$ cat config.mk
export PLATFORM = ihp-sg13g2
export DESIGN_NAME = stochastic_multiplier_array
export DESIGN_NICKNAME = d
export VERILOG_FILES = /design/src/rtl/stochastic_multiplier_array.sv
export SDC_FILE = /design/constraint.sdc
export NUM_CORES = 1
export LEC_CHECK = 0
export ABC_AREA = 1
export BUFFER_PORTS_ARGS = -buffer_cell sg13g2_buf_2
export CAP_MARGIN = 20
export CORE_UTILIZATION = 40
export DETAILED_ROUTE_END_ITERATION = 6
export SLEW_MARGIN = 20
export SYNTH_ARGS = -nofsm -noshare
export SYNTH_HDL_FRONTEND = slang
export SYNTH_SLANG_ARGS = --single-unit
$ cat constraint.sdc
create_clock -name clk -period 2.8 [get_ports clk]
set_input_delay 0.28 -clock clk [delete_from_list [all_inputs] [get_ports clk]]
set_output_delay 0.28 -clock clk [all_outputs]
set_load 0.05 [all_outputs]
$ cat src/rtl/stochastic_multiplier_array.sv
// Array of stochastic-computing multipliers (AND/XNOR) with optional b-stream
// decorrelation delay and per-lane ones counters over a programmable frame.
module stochastic_multiplier_array #(
    parameter int LANES        = 4,
    parameter int FRAME_W      = 8,
    parameter int DECORR_DEPTH = 0
) (
    input  logic                       clk,
    input  logic                       rst,
    input  logic                       mode,
    input  logic                       start,
    input  logic [FRAME_W-1:0]         frame_len,
    input  logic [LANES-1:0]           a_bits,
    input  logic [LANES-1:0]           b_bits,
    output logic [LANES-1:0]           result_bits,
    output logic                       busy,
    output logic                       done,
    output logic [LANES*FRAME_W-1:0]   counts
);

    localparam logic [1:0] IDLE = 2'd0;
    localparam logic [1:0] RUN  = 2'd1;
    localparam logic [1:0] DONE = 2'd2;

    logic [1:0]         state;
    logic               mode_q;
    logic [FRAME_W-1:0] remaining;
    logic [LANES-1:0]   bd_p0;
    logic [LANES-1:0]   prod_p0;

    // Unipolar encoding multiplies with AND, bipolar with XNOR.
    function automatic logic [LANES-1:0] sc_product(input logic bipolar,
                                                    input logic [LANES-1:0] a,
                                                    input logic [LANES-1:0] b);
        sc_product = bipolar ? ~(a ^ b) : (a & b);
    endfunction

    // Stage p0: decorrelation delay on b, then combinational product.
    generate
        if (DECORR_DEPTH == 0) begin : g_bypass
            assign bd_p0 = b_bits;
        end else begin : g_delay
            logic [LANES-1:0] dly_p0 [DECORR_DEPTH];

            always_ff @(posedge clk or negedge rst) begin
                if (!rst) begin
                    for (int k = 0; k < DECORR_DEPTH; k++) dly_p0[k] <= '0;
                end else begin
                    dly_p0[0] <= b_bits;
                    for (int k = 1; k < DECORR_DEPTH; k++) dly_p0[k] <= dly_p0[k-1];
                end
            end

            assign bd_p0 = dly_p0[DECORR_DEPTH-1];
        end
    endgenerate

    assign prod_p0 = sc_product(mode_q, a_bits, bd_p0);

    // Stage p1: registered product stream, free-running in every state.
    always_ff @(posedge clk or negedge rst) begin
        if (!rst) begin
            result_bits <= '0;
        end else begin
            result_bits <= prod_p0;
        end
    end

    always_ff @(posedge clk or negedge rst) begin
        if (!rst) begin
            state     <= IDLE;
            mode_q    <= 1'b0;
            remaining <= '0;
            counts    <= '0;
        end else begin
            case (state)
                IDLE: begin
                    if (start) begin
                        mode_q    <= mode;
                        remaining <= frame_len;
                        counts    <= '0;
                        state     <= (frame_len != '0) ? RUN : DONE;
                    end
                end
                RUN: begin
                    // Counts cannot wrap: frame_len never exceeds the counter range.
                    for (int i = 0; i < LANES; i++) begin
                        counts[i*FRAME_W +: FRAME_W] <= counts[i*FRAME_W +: FRAME_W]
                                                        + {{(FRAME_W-1){1'b0}}, prod_p0[i]};
                    end
                    remaining <= remaining - {{(FRAME_W-1){1'b0}}, 1'b1};
                    if (remaining == {{(FRAME_W-1){1'b0}}, 1'b1}) state <= DONE;
                end
                DONE:    state <= IDLE;
                default: state <= IDLE;
            endcase
        end
    end

    assign busy = (state != IDLE);
    assign done = (state == DONE);

endmodule

$ cat ihp-sg13g2_excerpts/config.mk
# From ihp-sg13g2/config.mk (excerpt)
# A value set with ?= is a default, which the design's own settings replace.
export DONT_USE_CELLS += \
sg13g2_lgcp_1 \
sg13g2_sighold \
sg13g2_slgcp_1 \
sg13g2_dfrbp_2
export IO_PLACER_V ?= Metal2
export IO_PLACER_H ?= Metal3
export MIN_ROUTING_LAYER    ?= Metal2
export MAX_ROUTING_LAYER    ?= Metal5
$ cat ihp-sg13g2_excerpts/tech.lef
# From ihp-sg13g2/lef/sg13g2_tech.lef (excerpt)
LAYER Metal1
  TYPE ROUTING ;
  DIRECTION HORIZONTAL ;
  PITCH 0.42 ;
  WIDTH 0.16 ;
END Metal1
LAYER Metal2
  TYPE ROUTING ;
  DIRECTION VERTICAL ;
  PITCH 0.48 ;
  WIDTH 0.20 ;
END Metal2
LAYER Metal3
  TYPE ROUTING ;
  DIRECTION HORIZONTAL ;
  PITCH 0.42 ;
  WIDTH 0.20 ;
END Metal3
LAYER Metal4
  TYPE ROUTING ;
  DIRECTION VERTICAL ;
  PITCH 0.48 ;
  WIDTH 0.20 ;
END Metal4
LAYER Metal5
  TYPE ROUTING ;
  DIRECTION HORIZONTAL ;
  PITCH 0.42 ;
  WIDTH 0.20 ;
END Metal5
# From ihp-sg13g2/lef/sg13g2_stdcell.lef (excerpt)
SITE CoreSite
  CLASS CORE ;
  SIZE 0.48 BY 3.78 ;
END CoreSite
$ cat ihp-sg13g2_excerpts/setRC.tcl
# From ihp-sg13g2/setRC.tcl (excerpt)
# kohm/um and pF/um, for estimates until the routed wires are extracted.
set_layer_rc -layer Metal2 -resistance 2.53519E-03 -capacitance 1.69121E-04
set_layer_rc -layer Metal3 -resistance 1.54329E-03 -capacitance 1.82832E-04
set_layer_rc -layer Metal4 -resistance 6.31424E-04 -capacitance 1.66454E-04
set_layer_rc -layer Metal5 -resistance 6.84051E-04 -capacitance 8.57431E-05
set_wire_rc -signal -resistance 2.07259E-03 -capacitance 1.73072E-04
set_wire_rc -clock -resistance 2.48603E-03 -capacitance 1.44812E-04
$ cat ihp-sg13g2_excerpts/cells.lib
/* An excerpt, not the whole library; the values are those that the flow read. Cells: for some kinds
   of gate, the type with the most total area after synthesis of run 1. It also covers part of the
   worst setup path after layout of run 1. Delay tables are given for some arcs of that path, cut to
   the rows and columns near its slews and loads. The other tables are samples, cut to their first
   index points. Other cells, attributes and tables are omitted. */
/* ihp-sg13g2/lib/sg13g2_stdcell_typ_1p20V_25C.lib */
library (sg13g2_stdcell_typ_1p20V_25C) {
  delay_model : table_lookup;
  capacitive_load_unit (1,pf);
  leakage_power_unit : "1pW";
  time_unit : "1ns";
  voltage_unit : "1V";
  nom_temperature : 25;
  nom_voltage : 1.2;
  operating_conditions (sg13g2_stdcell_typ_1p20V_25C) {
    process : 1;
    temperature : 25;
    voltage : 1.2;
  }
  power_lut_template (POWER_7x7ds1) {
    variable_1 : input_transition_time;
    variable_2 : total_output_net_capacitance;
  }
  lu_table_template (TIMING_DELAY_7x7ds1) {
    variable_1 : input_net_transition;
    variable_2 : total_output_net_capacitance;
  }
  power_lut_template (passive_POWER_7x1ds1) {
    variable_1 : input_transition_time;
  }
  cell (sg13g2_a21oi_1) {
    area : 9.072;
    cell_leakage_power : 114.477;
    pin (Y) {
      direction : "output";
      function : "!((A1*A2)+B1)";
      max_capacitance : 0.3;
    }
    pin (A1) {
      direction : "input";
      capacitance : 0.00301392;
    }
    pin (A2) {
      direction : "input";
      capacitance : 0.00304949;
    }
    pin (B1) {
      direction : "input";
      capacitance : 0.00287829;
    }
  }
  cell (sg13g2_buf_1) {
    area : 7.2576;
    pin (X) {
      direction : "output";
      function : "A";
      max_capacitance : 0.3;
      timing () {
        related_pin : "A";
        timing_sense : positive_unate;
        timing_type : combinational;
        cell_rise (TIMING_DELAY_7x7ds1) {
          index_1 ("0.0186, 0.0966");
          index_2 ("0.001, 0.0234, 0.039, 0.0648");
          values ( \
            "0.0497009, 0.115315, 0.158891, 0.230819", \
            "0.0829743, 0.149228, 0.192875, 0.26469" \
          );
        }
      }
    }
    pin (A) {
      direction : "input";
      capacitance : 0.00226339;
    }
  }
  cell (sg13g2_dfrbpq_1) {
    area : 48.9888;
    cell_leakage_power : 510.516;
    pin (Q) {
      direction : "output";
      function : "IQ";
      max_capacitance : 0.3;
      timing () {
        related_pin : "CLK";
        timing_sense : non_unate;
        timing_type : rising_edge;
        cell_rise (TIMING_DELAY_7x7ds1) {
          index_1 ("0.0186, 0.0966, 0.174");
          index_2 ("0.0234, 0.039");
          values ( \
            "0.221556, 0.264872", \
            "0.259702, 0.303134", \
            "0.28525, 0.328671" \
          );
        }
      }
    }
    pin (CLK) {
      direction : "input";
      capacitance : 0.00276968;
      internal_power () {
        rise_power (passive_POWER_7x1ds1) {
          index_1 ("0.0186, 0.0966, 0.174");
          values ( \
            "0.0110468, 0.0106605, 0.0106869" \
          );
        }
      }
    }
    pin (D) {
      direction : "input";
      capacitance : 0.00141962;
    }
    pin (RESET_B) {
      direction : "input";
      capacitance : 0.00508666;
    }
    ff (IQ,IQN) {
      clear : "RESET_B'";
      clocked_on : "CLK";
      next_state : "D";
    }
  }
  cell (sg13g2_inv_2) {
    area : 7.2576;
    pin (Y) {
      direction : "output";
      function : "!(A)";
      max_capacitance : 0.6;
      timing () {
        related_pin : "A";
        timing_sense : negative_unate;
        timing_type : combinational;
        cell_rise (TIMING_DELAY_7x7ds1) {
          index_1 ("0.0966, 0.174");
          index_2 ("0.001, 0.0468");
          values ( \
            "0.0336635, 0.126716", \
            "0.0413265, 0.160105" \
          );
        }
      }
    }
    pin (A) {
      direction : "input";
      capacitance : 0.00567488;
    }
  }
  cell (sg13g2_nand2_1) {
    area : 7.2576;
    cell_leakage_power : 81.2456;
    pin (Y) {
      direction : "output";
      function : "!(A*B)";
      max_capacitance : 0.3;
      timing () {
        related_pin : "B";
        timing_sense : negative_unate;
        timing_type : combinational;
        cell_fall (TIMING_DELAY_7x7ds1) {
          index_1 ("0.0966, 0.174");
          index_2 ("0.001, 0.0234, 0.039");
          values ( \
            "0.0596944, 0.16506, 0.229528", \
            "0.0739712, 0.196359, 0.264002" \
          );
        }
      }
      internal_power () {
        related_pin : "B";
        rise_power (POWER_7x7ds1) {
          index_1 ("0.0186, 0.0966, 0.174");
          index_2 ("0.001, 0.0234, 0.039");
          values ( \
            "0.00191815, 0.00206323, 0.00203896", \
            "0.00176814, 0.00192937, 0.00193448", \
            "0.00188254, 0.00186873, 0.00190522" \
          );
        }
      }
    }
    pin (A) {
      direction : "input";
      capacitance : 0.00288593;
    }
    pin (B) {
      direction : "input";
      capacitance : 0.00297812;
    }
  }
  cell (sg13g2_nor2_1) {
    area : 7.2576;
    pin (Y) {
      direction : "output";
      function : "!(A+B)";
      max_capacitance : 0.3;
      timing () {
        related_pin : "B";
        timing_sense : negative_unate;
        timing_type : combinational;
        cell_fall (TIMING_DELAY_7x7ds1) {
          index_1 ("0.0966, 0.174, 0.3294");
          index_2 ("0.001, 0.0234");
          values ( \
            "0.0431965, 0.119781", \
            "0.0545436, 0.154157", \
            "0.0688692, 0.205559" \
          );
        }
      }
    }
    pin (A) {
      direction : "input";
      capacitance : 0.00304068;
    }
    pin (B) {
      direction : "input";
      capacitance : 0.00291906;
    }
  }
  cell (sg13g2_nor2b_1) {
    area : 9.072;
    pin (Y) {
      direction : "output";
      function : "!(A+!B_N)";
      max_capacitance : 0.3;
      timing () {
        related_pin : "A";
        timing_sense : negative_unate;
        timing_type : combinational;
        cell_rise (TIMING_DELAY_7x7ds1) {
          index_1 ("0.0186, 0.0966");
          index_2 ("0.001, 0.0234");
          values ( \
            "0.035322, 0.168088", \
            "0.0582541, 0.20336" \
          );
        }
      }
    }
    pin (A) {
      direction : "input";
      capacitance : 0.00292348;
    }
    pin (B_N) {
      direction : "input";
      capacitance : 0.00226593;
    }
  }
  cell (sg13g2_o21ai_1) {
    area : 9.072;
    pin (Y) {
      direction : "output";
      function : "!((A1+A2)*B1)";
      max_capacitance : 0.3;
      timing () {
        related_pin : "A1";
        timing_sense : negative_unate;
        timing_type : combinational;
        cell_fall (TIMING_DELAY_7x7ds1) {
          index_1 ("0.0966, 0.174");
          index_2 ("0.001, 0.0234");
          values ( \
            "0.0732122, 0.176555", \
            "0.089886, 0.206298" \
          );
        }
      }
    }
    pin (A1) {
      direction : "input";
      capacitance : 0.00337155;
    }
    pin (A2) {
      direction : "input";
      capacitance : 0.0033406;
    }
    pin (B1) {
      direction : "input";
      capacitance : 0.00320963;
    }
  }
}
Yosys cells after proc, flatten, opt, wreduce, memory -nomap -nowiden. Cells that the tools add are included.

Register bits: 47. Word-level logic and storage cells: 34. Input port bits: 20.

Bitwise logic cells: 3. Muxes and demuxes: 9. Reductions and logical operators: 7. Add/subtract/negate cells: 5. Equal/unequal tests: 5.

Operator list (number): one-hot mux 32 bit (2 select lines) (1); adder 8 x 1 -> 8 bit (4); two-way mux 32 bit (1); one-hot mux 8 bit (2 select lines) (1); == test 8 x 1 -> 1 bit, second input constant (1); two-way mux 8 bit (1); nonzero test 8 bit (1); subtractor 8 x 1 -> 8 bit, second input constant (1); two-way mux 2 bit (3); AND reduction 2 bit (3); AND 4 bit (1); two-way mux 4 bit (1); != test 2 bit, second input constant (2); inverter 4 bit (1); one-hot mux 2 bit (2 select lines) (1); nonzero test 2 bit (2); XOR 4 bit (1); == test 2 x 1 -> 1 bit, second input constant (1); == test 2 bit, second input constant (1); zero test 2 bit (1).

Depth between registers and ports, before layout. Gate-level depths: netlist of run 1.

Depth after elaboration: 5. Mapped depth: 9. Mapped depth without buffers: 9.

Worst setup path after synthesis of run 1. Ideal clock, no wire load.

Path type: register to register. Start point: register counts[25]. End point: register counts[31]. Setup time: 0.122 ns. Stages on the path, launching flop included: 8. Path slack: 1.727 ns. Data required time: 2.678 ns. Period minus slack after synthesis: 1.073 ns. Data arrival time: 0.951 ns. Cells stage by stage: dfrbpq_1 nand2_1 nor3_1 nand2b_1 nor2_2 a21oi_1 o21ai_1 nand2_1.

Word-level cells in the longest chain between the ends: 2.

Ends and longest elaborated chain: from (decl) (line 18) `output logic [LANES*FRAME_W-1:0] counts`; from (signal, indexed assignment) (line 88) `counts[i*FRAME_W +: FRAME_W] <= counts[i*FRAME_W +: FRAME_W]`; adder 8 x 1 -> 8 bit (line 89) `+ {{(FRAME_W-1){1'b0}}, prod_p0[i]};`; one-hot mux 32 bit (2 select lines) (line 76) `case (state)`.

No other way between the ends. A chain may end at the register's enable or synchronous reset.

Worst setup path after layout of run 1.
Start point: register state[0]. End point: register counts[18].

Word-level cells in the longest chain between the ends: 3. Elaborated cells between the ends (all ways): 6. Classes of those cells: eq/ne: 2; mux: 1; reduce/logical: 3.

Ends and longest elaborated chain: from (decl) (line 25) `logic [1:0] state;`; from (signal assigned) (line 82) `state <= (frame_len != '0) ? RUN : DONE;`; == test 2 x 1 -> 1 bit or zero test 2 bit (tied branches) (line 76); nonzero test 2 bit (no line) or != test 2 bit (tied branches); AND reduction 2 bit (no line).

Several ways; a longest one is shown, not always the timed one.

The excerpt's cells in the synthesized netlist of run 1.
Instances and area: dfrbpq_1 (number 47, area 2302.5 sq um); nand2_1 (number 47, area 341.1 sq um); a21oi_1 (number 23, area 208.7 sq um); nor2_1 (number 28, area 203.2 sq um); o21ai_1 (number 17, area 154.2 sq um); nor2b_1 (number 9, area 81.6 sq um); inv_2 (number 3, area 21.8 sq um); buf_1 (number 2, area 14.5 sq um); types not in the excerpt (17) (number 110, area 945.1 sq um); all cells (number 286, area 4272.7 sq um).

Cell delays on the worst setup path of the routed design of run 1. With extracted wires. A load is pins plus wire; the timer also models wire resistance, so a delay can differ from the table's value at that load.

Path type: register to register. Launch clock arrival: 0.2292 ns.

Arc by arc: dfrbpq_1 (arc CLK->Q, transitions rise->rise, wire delay to the input 0.0000 ns, input transition 0.0469 ns, fanout 6, load capacitance 0.0321 pF, cell delay 0.2593 ns); o21ai_1 (arc A1->Y, transitions rise->fall, wire delay to the input 0.0004 ns, input transition 0.1356 ns, fanout 5, load capacitance 0.0220 pF, cell delay 0.1847 ns); buf_1 (arc A->X, transitions fall->fall, wire delay to the input 0.0003 ns, input transition 0.1526 ns, fanout 7, load capacitance 0.0417 pF, cell delay 0.1982 ns); inv_2 (arc A->Y, transitions fall->rise, wire delay to the input 0.0010 ns, input transition 0.1346 ns, fanout 5, load capacitance 0.0220 pF, cell delay 0.0859 ns); buf_1 (arc A->X, transitions rise->rise, wire delay to the input 0.0000 ns, input transition 0.0710 ns, fanout 6, load capacitance 0.0293 pF, cell delay 0.1543 ns); nand2_1 (arc B->Y, transitions rise->fall, wire delay to the input 0.0004 ns, input transition 0.1254 ns, fanout 3, load capacitance 0.0121 pF, cell delay 0.1205 ns); nor2b_1 (arc A->Y, transitions fall->rise, wire delay to the input 0.0001 ns, input transition 0.0887 ns, fanout 2, load capacitance 0.0087 pF, cell delay 0.1056 ns); nor2_1 (arc B->Y, transitions rise->fall, wire delay to the input 0.0001 ns, input transition 0.0970 ns, fanout 1, load capacitance 0.0046 pF, cell delay 0.0556 ns); nor3_1 (arc C->Y, transitions fall->rise, wire delay to the input 0.0001 ns, input transition 0.0357 ns, fanout 1, load capacitance 0.0030 pF, cell delay 0.0786 ns).

Data arrival time: 1.4742 ns. Data required time: 2.9024 ns. Path slack: 1.4282 ns.

==> key figures, run 1 <==
Worst setup path
  • CP Capture Type: flop
  • R2R Path End: counts[18]
  • Slowest cell on crit path: dfrbpq_1
  • CP delay by family, top: buffers and inverters
  • CP required: 2.90 ns
  • Maximum net fanout on the critical path: 7
  • Max incr delay on CP: 0.26 ns
  • Setup crit start: state[0]
  • Worst reg2reg setup slack: 1.43 ns
  • Worst EP arrival: 1.47 ns
  • Crit path cell chain: o21ai_1, buf_1, inv_2, buf_1, nand2_1, nor2b_1, nor2_1, nor3_1
  • Crit start category: flop
  • Crit Path Class: flop to flop
  • Worst path bufs/invs: 3
  • Worst Reg-to-Reg Cells: 8
  • Worst r2r src: state[0]
  • Most used cell, CP: buf_1

Route
  • DR WL/cell: 22.9 µm
  • Routed via count: 2078
  • Drt first pass iters: 4
  • Wire length on Metal2: 4390 µm
  • ANT nets after route: 0
  • Metal3 routed WL: 3780 µm
  • WL final: 8320 µm
  • DRT iter0 DRCs: 127
  • Drt drc: 0
  • Wire length on Metal4: 154 µm
  • Vias per inst: 5.72

CTS
  • Later-pin clock latency in the skew report: 0.23 ns
  • CTS tree: built
  • CTS max path bufs: 2
  • Hold bufs inserted after CTS: 0
  • Setup Buffers After CTS: 0
  • CTS Buf Count: 9
  • H-Tree Depth: 3
  • Post-CTS sizing: 0
  • Clock root cell: buf_4
  • Clock sinks: 47
  • Clk pin slew, worst setup/hold paths: 0.05 ns

Yosys
  • Synth top area cells: dfrbpq_1 (54%), nand2_1 (8.0%), a21oi_1 (4.9%), nor2_1 (4.8%), inv_1 (4.7%)
  • Seq/Total Area, Yosys: 0.539
  • Main synth FF type: dfrbpq_1
  • Library cells used by synthesis: 25
  • Netlist Area Pre-Place: 0.00427 mm²
  • Leading area contributor after synthesis: dfrbpq_1
  • Mean Syn Cell Area: 14.9 µm²
  • Syn Nets: 306
  • Yosys warning total: 1
  • Number of synthesized register bits: 47
  • Synth cell count leaders: dfrbpq_1 (47), nand2_1 (47), inv_1 (37)
  • Share of Yosys cell area claimed by the top area cell type: 0.539
  • Synth Instances: 286

Global routing
  • Largest net degree at the start of global routing: 9
  • All-layer global routing usage: 0.0621
  • First-pass GRT wire length: 13500 µm
  • Remaining Overflow, GRT: 0
  • Vias in the first global route: 2132
  • Initial antenna violation count: 0

Timing
  • Slew HR: 0.900
  • Final hold vios: 0
  • Fmax: 0.729 GHz
  • Pins over their fanout limit: 0
  • Setup Skew: 0.00671 ns
  • Tmin final: 1.37 ns
  • Fin Setup TNS: 0 ns
  • Tcrit/Tclk final: 0.490
  • Final Worst Setup Slack: 1.43 ns
  • Slew Limit Fails: 0
  • RSZ-0062 raised after global routing: no
  • Final setup viols: 0
  • Worst hold slack: 0.218 ns
  • Worst Max-Slew Pin Slew: 0.250 ns

Floorplanning
  • Die W: 138 µm
  • Initial Utilization: 0.423
  • Die footprint: 0.0191 mm²
  • Core Box Area: 0.0101 mm²
  • N_taps: 0
  • Site row count: 26
  • IO Pins: 58
  • Die Height: 138 µm

Min path
  • Hold Path Origin: mode
  • Hold depth: 3
  • Hold crit path type: primary input to flop
  • Hold EP: mode_q

Layout
  • NumNets Final: 384
  • Final Util: 0.494
  • Layout Area Growth over Synthesis: 16.7%
  • Share of layout cells above drive strength 1: 0.223
  • Ant. Diodes: 0
  • Fill count: 605

Run status
  • Status: finished, final reports clean

Placement
  • DP Wirelength: 6670 µm
  • I/O Buffers: 57
  • Routability congestion estimate: 0.505
  • Worst setup slack after placement: 1.35 ns

Job
  • Maxcap violations: 0

Pwr
  • Total chip power: 2.31 mW
  • P_leak: 342 nW
  • Peak VDD IR: 7430 µV
  • PD cells: 463 mW/mm²
## worst register-to-register path, delay by kind of cell (launching register included)
kind | cells | stage delay, ns
AOI/OAI and AO/OA | 1 | 0.19
and+or+nand+nor | 4 | 0.37
buffers and inverters | 3 | 0.44
DFF | 1 | 0.26
## per-layer routing
layer   global-route usage  up-vias  share of wire
Metal1                   -     1123              -
Metal2               0.150      925           0.53
Metal3               0.104       30           0.45
Metal4                   0        0          0.019
Metal5                   0        -              0
## placed cells by master, fill, tap and decap left out
master     n
nor3_1    15
nor3_2     1
buf_1     15
a22oi_1    5
xnor2_1    2
and2_1     3
nand3_1   17
inv_1     38
buf_2     57
a21oi_1   23
nor2_2     7
buf_4      9
and3_1     2
nand2b_1   7
dfrbpq_1  47
o21ai_1   17
nand2_1   47
a21o_1     2
nand2_2    3
inv_2      3
xor2_1     1
nor2b_2    1
nor4_1     4
nor2b_1    9
nor2_1    28
## cell type report
class / count / area (µm²) / area share
Multi-Input combinational cell: 194 / 1700 / 0.341
Clock buffer: 9 / 131 / 0.0262
Inverter: 40 / 223 / 0.0447
Clock inverter: 1 / 5.44 / 0.00109
Sequential cell: 47 / 2300 / 0.462
Timing Repair Buffer: 72 / 626 / 0.126
## where the power goes
part	switching [mW]	total (mW)	internal (mW)
clock	0.145	0.264	0.119
sequential	0.113	1.28	1.17
combinational	0.530	0.765	0.235
total	0.787	2.31	1.52
## per-stage QoR
| stage | std cells | area, µm² |
|---|---|---|
| 2_1_floorplan | 286 | 4270 |
| 6_report | 363 | 4990 |
| 4_1_cts | 363 | 4990 |
| 3_5_place_dp | 353 | 4850 |
| 5_1_grt | 363 | 4990 |
| 3_3_place_gp | 353 | 4850 |
## worst max-delay path by stage
stage	end	depth (start not counted)
floorplan	counts[31]	7
global route	counts[19]	8
detailed placement	counts[14]	8
global placement	counts[14]	8
CTS	counts[14]	7
finish	counts[18]	8
## flip-flops by register name, summed over array words and instances, names as in the netlist
register and cells:
state 2, mode_q 1, result_bits 4, remaining 8
counts 32
## logic make-up after synthesis
family                 Yosys count  synth area share
buffers and inverters           45            0.0633
flip-flops                      47             0.539
AND/OR/NAND/NOR                144             0.284
AO/OA/AOI/OAI                   47             0.104
XOR/XNOR                         3            0.0102
(Power assumes the default switching activity.)
==> inputs of run 2 (changes only) <==
clock period = 1.41 ns   (was 2.8 ns; I/O delays follow)
==> run 2 against run 1 <==
Count of clock-buffer cells in the layout unchanged; utilization up 0.25 points; sequential power increased by 98%; wire length increased by 2.0%; worst setup slack got worse by 1.2 ns; maximum frequency increased by 18%; largest power group unchanged.
==> key figures, run 2 (synthesized netlist as in run 1, its figures left out) <==
Run status
  • Status: finished, final reports clean

CTS
  • H-Tree Depth: 3 (unchanged)
  • CTS tree: built
  • Later-pin clock latency in the skew report: 0.23 ns (about the same)
  • Setup Buffers After CTS: 0 (unchanged)
  • Hold bufs inserted after CTS: 0 (unchanged)
  • Clock root cell: buf_4
  • CTS max path bufs: 2 (unchanged)
  • CTS Buf Count: 9 (unchanged)
  • Clock sinks: 47 (unchanged)
  • Post-CTS sizing: 0 (unchanged)
  • Clk pin slew, worst setup/hold paths: 0.05 ns (about the same)

Timing
  • Slew HR: 0.905 (+0.00463)
  • Fmax: 0.859 GHz (+18%)
  • Final setup viols: 0 (unchanged)
  • Pins over their fanout limit: 0 (unchanged)
  • Tcrit/Tclk final: 0.826 (+0.336)
  • Setup Skew: 0.00449 ns (-0.00222 ns)
  • Worst Max-Slew Pin Slew: 0.238 ns (-0.0116 ns)
  • Slew Limit Fails: 0 (unchanged)
  • Tmin final: 1.16 ns (-0.207 ns)
  • Worst hold slack: 0.0861 ns (-0.132 ns)
  • Final hold vios: 0 (unchanged)
  • Fin Setup TNS: 0 ns (unchanged)
  • RSZ-0062 raised after global routing: no

Layout
  • Most common cell after layout, fill and taps aside: buf_2
  • Biggest register: counts
  • Biggest regs: counts (32), remaining (8), result_bits (4)
  • Layout Area Growth over Synthesis: 17.3%
  • Share of layout cells above drive strength 1: 0.227 (+0.00364)
  • Ant. Diodes: 0 (unchanged)
  • Max reg flops: 32 (unchanged)
  • Layout Cells excl Fill: 366 (+0.83%)
  • Most frequent cells in the layout: buf_2 (59), nand2_1 (47), dfrbpq_1 (47), inv_1 (38), nor2_1 (28)
  • Fill count: 615 (+1.7%)
  • NumNets Final: 387 (+0.78%)
  • Final instance area: 0.00501 mm² (+0.51%)

Route
  • Wire length on Metal2: 4330 µm (-1.3%)
  • Routed via count: 2054 (-1.2%)
  • DRT iter0 DRCs: 129 (+1.6%)
  • WL final: 8490 µm (+2.0%)
  • Drt first pass iters: 4 (unchanged)
  • Vias per inst: 5.61 (-2.0%)
  • Wire length on Metal4: 160 µm (+3.9%)
  • DR WL/cell: 23.2 µm (+1.2%)
  • ANT nets after route: 0 (unchanged)
  • Drt drc: 0 (unchanged)
  • Metal3 routed WL: 4000 µm (+5.8%)

Global routing
  • Largest net degree at the start of global routing: 9 (unchanged)
  • All-layer global routing usage: 0.0636 (+0.00157)
  • Vias in the first global route: 2205 (+3.4%)
  • First-pass GRT wire length: 13600 µm (+1.0%)
  • Initial antenna violation count: 0 (unchanged)
  • Remaining Overflow, GRT: 0 (unchanged)

Worst setup path
  • Worst EP arrival: 1.27 ns (-0.20 ns)
  • Maximum net fanout on the critical path: 7 (unchanged)
  • CP Capture Type: flop
  • Crit Path Class: flop to flop
  • Crit start category: flop
  • Worst Reg-to-Reg Cells: 7 (-1)
  • CP required: 1.52 ns (-1.38 ns)

Pwr
  • Total chip power: 4.59 mW (+99%)
  • P_leak: 337 nW (-1.5%)
  • PD cells: 917 mW/mm² (+98%)
  • Peak VDD IR: 7150 µV (-3.8%)

Min path
  • Hold crit path type: primary input to flop
  • Hold depth: 3 (unchanged)

Floorplanning
  • Die footprint: 0.0191 mm² (unchanged)
  • IO Pins: 58 (unchanged)
  • Die W: 138 µm (unchanged)
  • Die Height: 138 µm (unchanged)
  • N_taps: 0 (unchanged)
  • Site row count: 26 (unchanged)
  • Initial Utilization: 0.423 (unchanged)
  • Core Box Area: 0.0101 mm² (unchanged)

Placement
  • DP Wirelength: 6650 µm (-0.32%)
  • Dpl cells: 356 (+0.85%)
  • I/O Buffers: 57 (unchanged)
  • DP Area: 0.00488 mm² (+0.52%)
  • Routability congestion estimate: 0.504 (-0.34%)

Job
  • Maxcap violations: 0 (unchanged)
-- run 2: cell count changes in the layout (fill, tap and decap cells not counted) --
cell and change:
buf_1 +1, buf_2 +2
-- run 2: layout make-up --
class	count	area, µm²	area share
Multi-Input combinational cell	194	1700	0.339
Timing Repair Buffer	75	651	0.130
Inverter	40	223	0.0445
Clock inverter	1	5.44	0.00109
Clock buffer	9	131	0.0261
Sequential cell	47	2300	0.459
-- run 2: critical path, stage by stage, from the launching register on --
cell and delay, ns:
dfrbpq_1 0.24, o21ai_1 0.16, inv_2 0.09, buf_1 0.18, nand2_1 0.13, nor2_1 0.10, o21ai_1 0.08, nor2_1 0.06
-- run 2: path summary, 6_finish.rpt --
kind | slack [ns] | from | end
worst min-delay path | 0.09 | mode | mode_q
max in group asynchronous | 0.88 | rst | counts[30]
worst max-delay path | 0.25 | state[0] | counts[3]
worst min register to register | 0.31 | counts[29] | counts[29]
min in group asynchronous | 0.13 | rst | counts[6]
worst max register to register | 0.25 | state[0] | counts[3]
-- run 2: stage by stage --
stage	worst slack, ns	utilization
floorplan	0.337	-
global placement	0.298	0.483
detailed placement	0.252	0.483
CTS	0.227	0.497
global route	0.113	0.497
finish	0.245	0.497
-- run 2: metal layers --
layer | part of all wire | vias to the layer above | global-route usage
Metal1 | - | 1128 | -
Metal2 | 0.51 | 901 | 0.155
Metal3 | 0.47 | 25 | 0.105
Metal4 | 0.019 | 0 | 0.000242
Metal5 | 0 | - | 0
-- run 2: report_power, final --
part | total [mW] | internal, mW | switching, mW
clock | 0.534 | 0.237 | 0.297
combinational | 1.52 | 0.468 | 1.05
sequential | 2.54 | 2.32 | 0.223
==> inputs of run 3 (changes only) <==
clock period = 1.15 ns   (was 1.41 ns; I/O delays follow)
==> run 3 against run 2 <==
Flip-flop and latch count did not move; sequential share of layout area shrank 0.39 points; largest cell class unchanged; critical path type unchanged; sequential power grew 22%; global-route usage down 0.31 points; clock power is 19% higher; utilization grew 0.47 points; first-iteration DRC count fell by 19%.
==> key figures, run 3 (synthesized netlist as in run 1, its figures left out) <==
Timing
  • Pins over their fanout limit: 0 (unchanged)
  • Final setup viols: 0 (unchanged)
  • Slew HR: 0.912 (+0.00686)
  • Fin Setup TNS: 0 ns (unchanged)
  • RSZ-0062 raised after global routing: yes
  • Slew Limit Fails: 0 (unchanged)
  • Setup Skew: 0.00594 ns (+0.00146 ns)
  • Tmin final: 1.05 ns (-0.114 ns)
  • Worst Max-Slew Pin Slew: 0.221 ns (-0.0172 ns)
  • Tcrit/Tclk final: 0.914 (+0.0880)
  • Fmax: 0.951 GHz (+11%)
  • Final hold vios: 0 (unchanged)

Layout
  • Final instance area: 0.00506 mm² (+0.94%)
  • Most frequent cells in the layout: buf_2 (62), dfrbpq_1 (46), nand2_1 (45), inv_1 (38), nor2_1 (28)
  • Biggest register: counts
  • Share of layout cells above drive strength 1: 0.241 (+0.0138)
  • Final Util: 0.501 (+0.00467)
  • Biggest regs: counts (32), remaining (8), result_bits (4)
  • Layout Area Growth over Synthesis: 18.4%
  • NumNets Final: 391 (+1.0%)
  • Most common cell after layout, fill and taps aside: buf_2
  • Ant. Diodes: 0 (unchanged)
  • Max reg flops: 32 (unchanged)

Global routing
  • Initial antenna violation count: 0 (unchanged)
  • Largest net degree at the start of global routing: 9 (unchanged)
  • All-layer global routing usage: 0.0605 (-0.00314)
  • Remaining Overflow, GRT: 0 (unchanged)
  • First-pass GRT wire length: 13200 µm (-3.2%)
  • Vias in the first global route: 2142 (-2.9%)

Placement
  • Routability congestion estimate: 0.504 (+0.12%)
  • DP Wirelength: 6540 µm (-1.6%)
  • I/O Buffers: 57 (unchanged)
  • DP Area: 0.00491 mm² (+0.71%)

Run status
  • Status: finished, final reports clean

Worst setup path
  • Maximum net fanout on the critical path: 7 (unchanged)
  • Worst r2r src: state[0]
  • Setup crit start: state[0]
  • CP Capture Type: flop
  • CP required: 1.25 ns (-0.27 ns)
  • Max incr delay on CP: 0.22 ns (-0.02 ns)
  • Most used cell, CP: o21ai_1
  • Crit Path Class: flop to flop
  • Crit path cell chain: o21ai_1, buf_2, buf_1, a22oi_1, o21ai_1
  • Crit start category: flop
  • Slowest cell on crit path: dfrbpq_2
  • Worst EP arrival: 1.16 ns (-0.11 ns)
  • Worst Reg-to-Reg Cells: 5 (-2)

CTS
  • CTS tree: built
  • Clk pin slew, worst setup/hold paths: 0.05 ns (about the same)
  • CTS max path bufs: 2 (unchanged)
  • Hold bufs inserted after CTS: 0 (unchanged)
  • CTS Buf Count: 9 (unchanged)
  • H-Tree Depth: 3 (unchanged)
  • Clock root cell: buf_4
  • Clock sinks: 47 (unchanged)
  • Later-pin clock latency in the skew report: 0.23 ns (about the same)

Pwr
  • Logic pwr share: 0.331 (about the same)
  • Internal power: 3.71 mW (+23%)
  • PD cells: 1110 mW/mm² (+21%)
  • Clk network pwr share: 0.114 (-0.002)
  • P_leak: 335 nW (-0.64%)
  • Peak VDD IR: 19000 µV (+170%)
  • Sw power: 1.89 mW (+21%)
  • Flop pwr share: 0.556 (+0.003)
  • Sw frac: 0.338 (-0.00366)
  • Total chip power: 5.61 mW (+22%)

Route
  • Vias per inst: 5.63 (+0.32%)
  • Drt drc: 0 (unchanged)
  • DR WL/cell: 22.0 µm (-5.0%)
  • ANT nets after route: 0 (unchanged)
  • DRT iter0 DRCs: 104 (-19%)
  • WL final: 8160 µm (-4.0%)
  • Drt first pass iters: 4 (unchanged)
  • Routed via count: 2083 (+1.4%)

Floorplanning
  • Die Height: 138 µm (unchanged)
  • Die W: 138 µm (unchanged)
  • IO Pins: 58 (unchanged)
  • Site row count: 26 (unchanged)
  • N_taps: 0 (unchanged)
  • Die footprint: 0.0191 mm² (unchanged)
  • Core Box Area: 0.0101 mm² (unchanged)
  • Initial Utilization: 0.423 (unchanged)

Min path
  • Hold depth: 3 (unchanged)
  • Hold crit path type: primary input to flop
  • Hold Path Origin: mode

Job
  • Maxcap violations: 0 (unchanged)
## run 3: cell types whose count changed in the layout (fill, tap and decap cells not counted)
cell | previous run | this run
buf_2 | 59 | 62
nand2_1 | 47 | 45
nand2_2 | 3 | 5
buf_1 | 16 | 17
dfrbpq_1 | 47 | 46
dfrbpq_2 | 0 | 1
inv_2 | 3 | 2
inv_4 | 0 | 1
## run 3: layer usage
layer / routed length [µm] / track usage / part of all wire
Metal2: 4340 / 0.148 / 0.53
Metal3: 3750 / 0.0995 / 0.46
Metal4: 71 / 0 / 0.0087
Metal5: 0 / 0 / 0
## run 3: final timing paths
kind	to	slack, ns
max	remaining[3]	0.1
min	mode_q	0.06
max reg2reg	remaining[3]	0.1
min reg2reg	counts[21]	0.30
max in group asynchronous	counts[15]	0.68
min in group asynchronous	counts[26]	0.12
## run 3: worst max-delay path: cells and delay by family, from the launching register on
family | cells | cell delay [ns]
flops | 1 | 0.22
buf+inv | 2 | 0.34
compound gates | 3 | 0.36
## run 3: power groups by stage
stage                     clock network, mW  logic [mW]  registers, mW
after floorplan                           0       0.509           3.91
after global placement                    0        1.87           3.14
after detailed placement                  0        1.88           3.14
after CTS                             0.657        1.89           3.12
after global routing                  0.724        2.00           3.18
final                                 0.637        1.85           3.11
## run 3: per-stage QoR
step | cells | setup slack (ns) | hold slack, ns
global route | 370 | -0.00970 | 0.0610
floorplan | 286 | 0.0768 | 0.212
global placement | 360 | 0.112 | 0.294
CTS | 370 | 0.0399 | 0.0545
detailed placement | 360 | 0.0699 | 0.294
finish | 370 | 0.0990 | 0.0622
## run 3: final cells by class
cell class / instances / area [µm²]
Sequential cell: 47 / 2300
Clock inverter: 1 / 5.44
Inverter: 40 / 227
Clock buffer: 9 / 131
Multi-Input combinational cell: 194 / 1710
Fill cell: 629 / 5030
Timing Repair Buffer: 79 / 686
## run 3: timing repair
item | in CTS | in global routing
resized for setup | 0 | 4
setup endpoints to repair | 0 | 10
setup buffers | 0 | 0
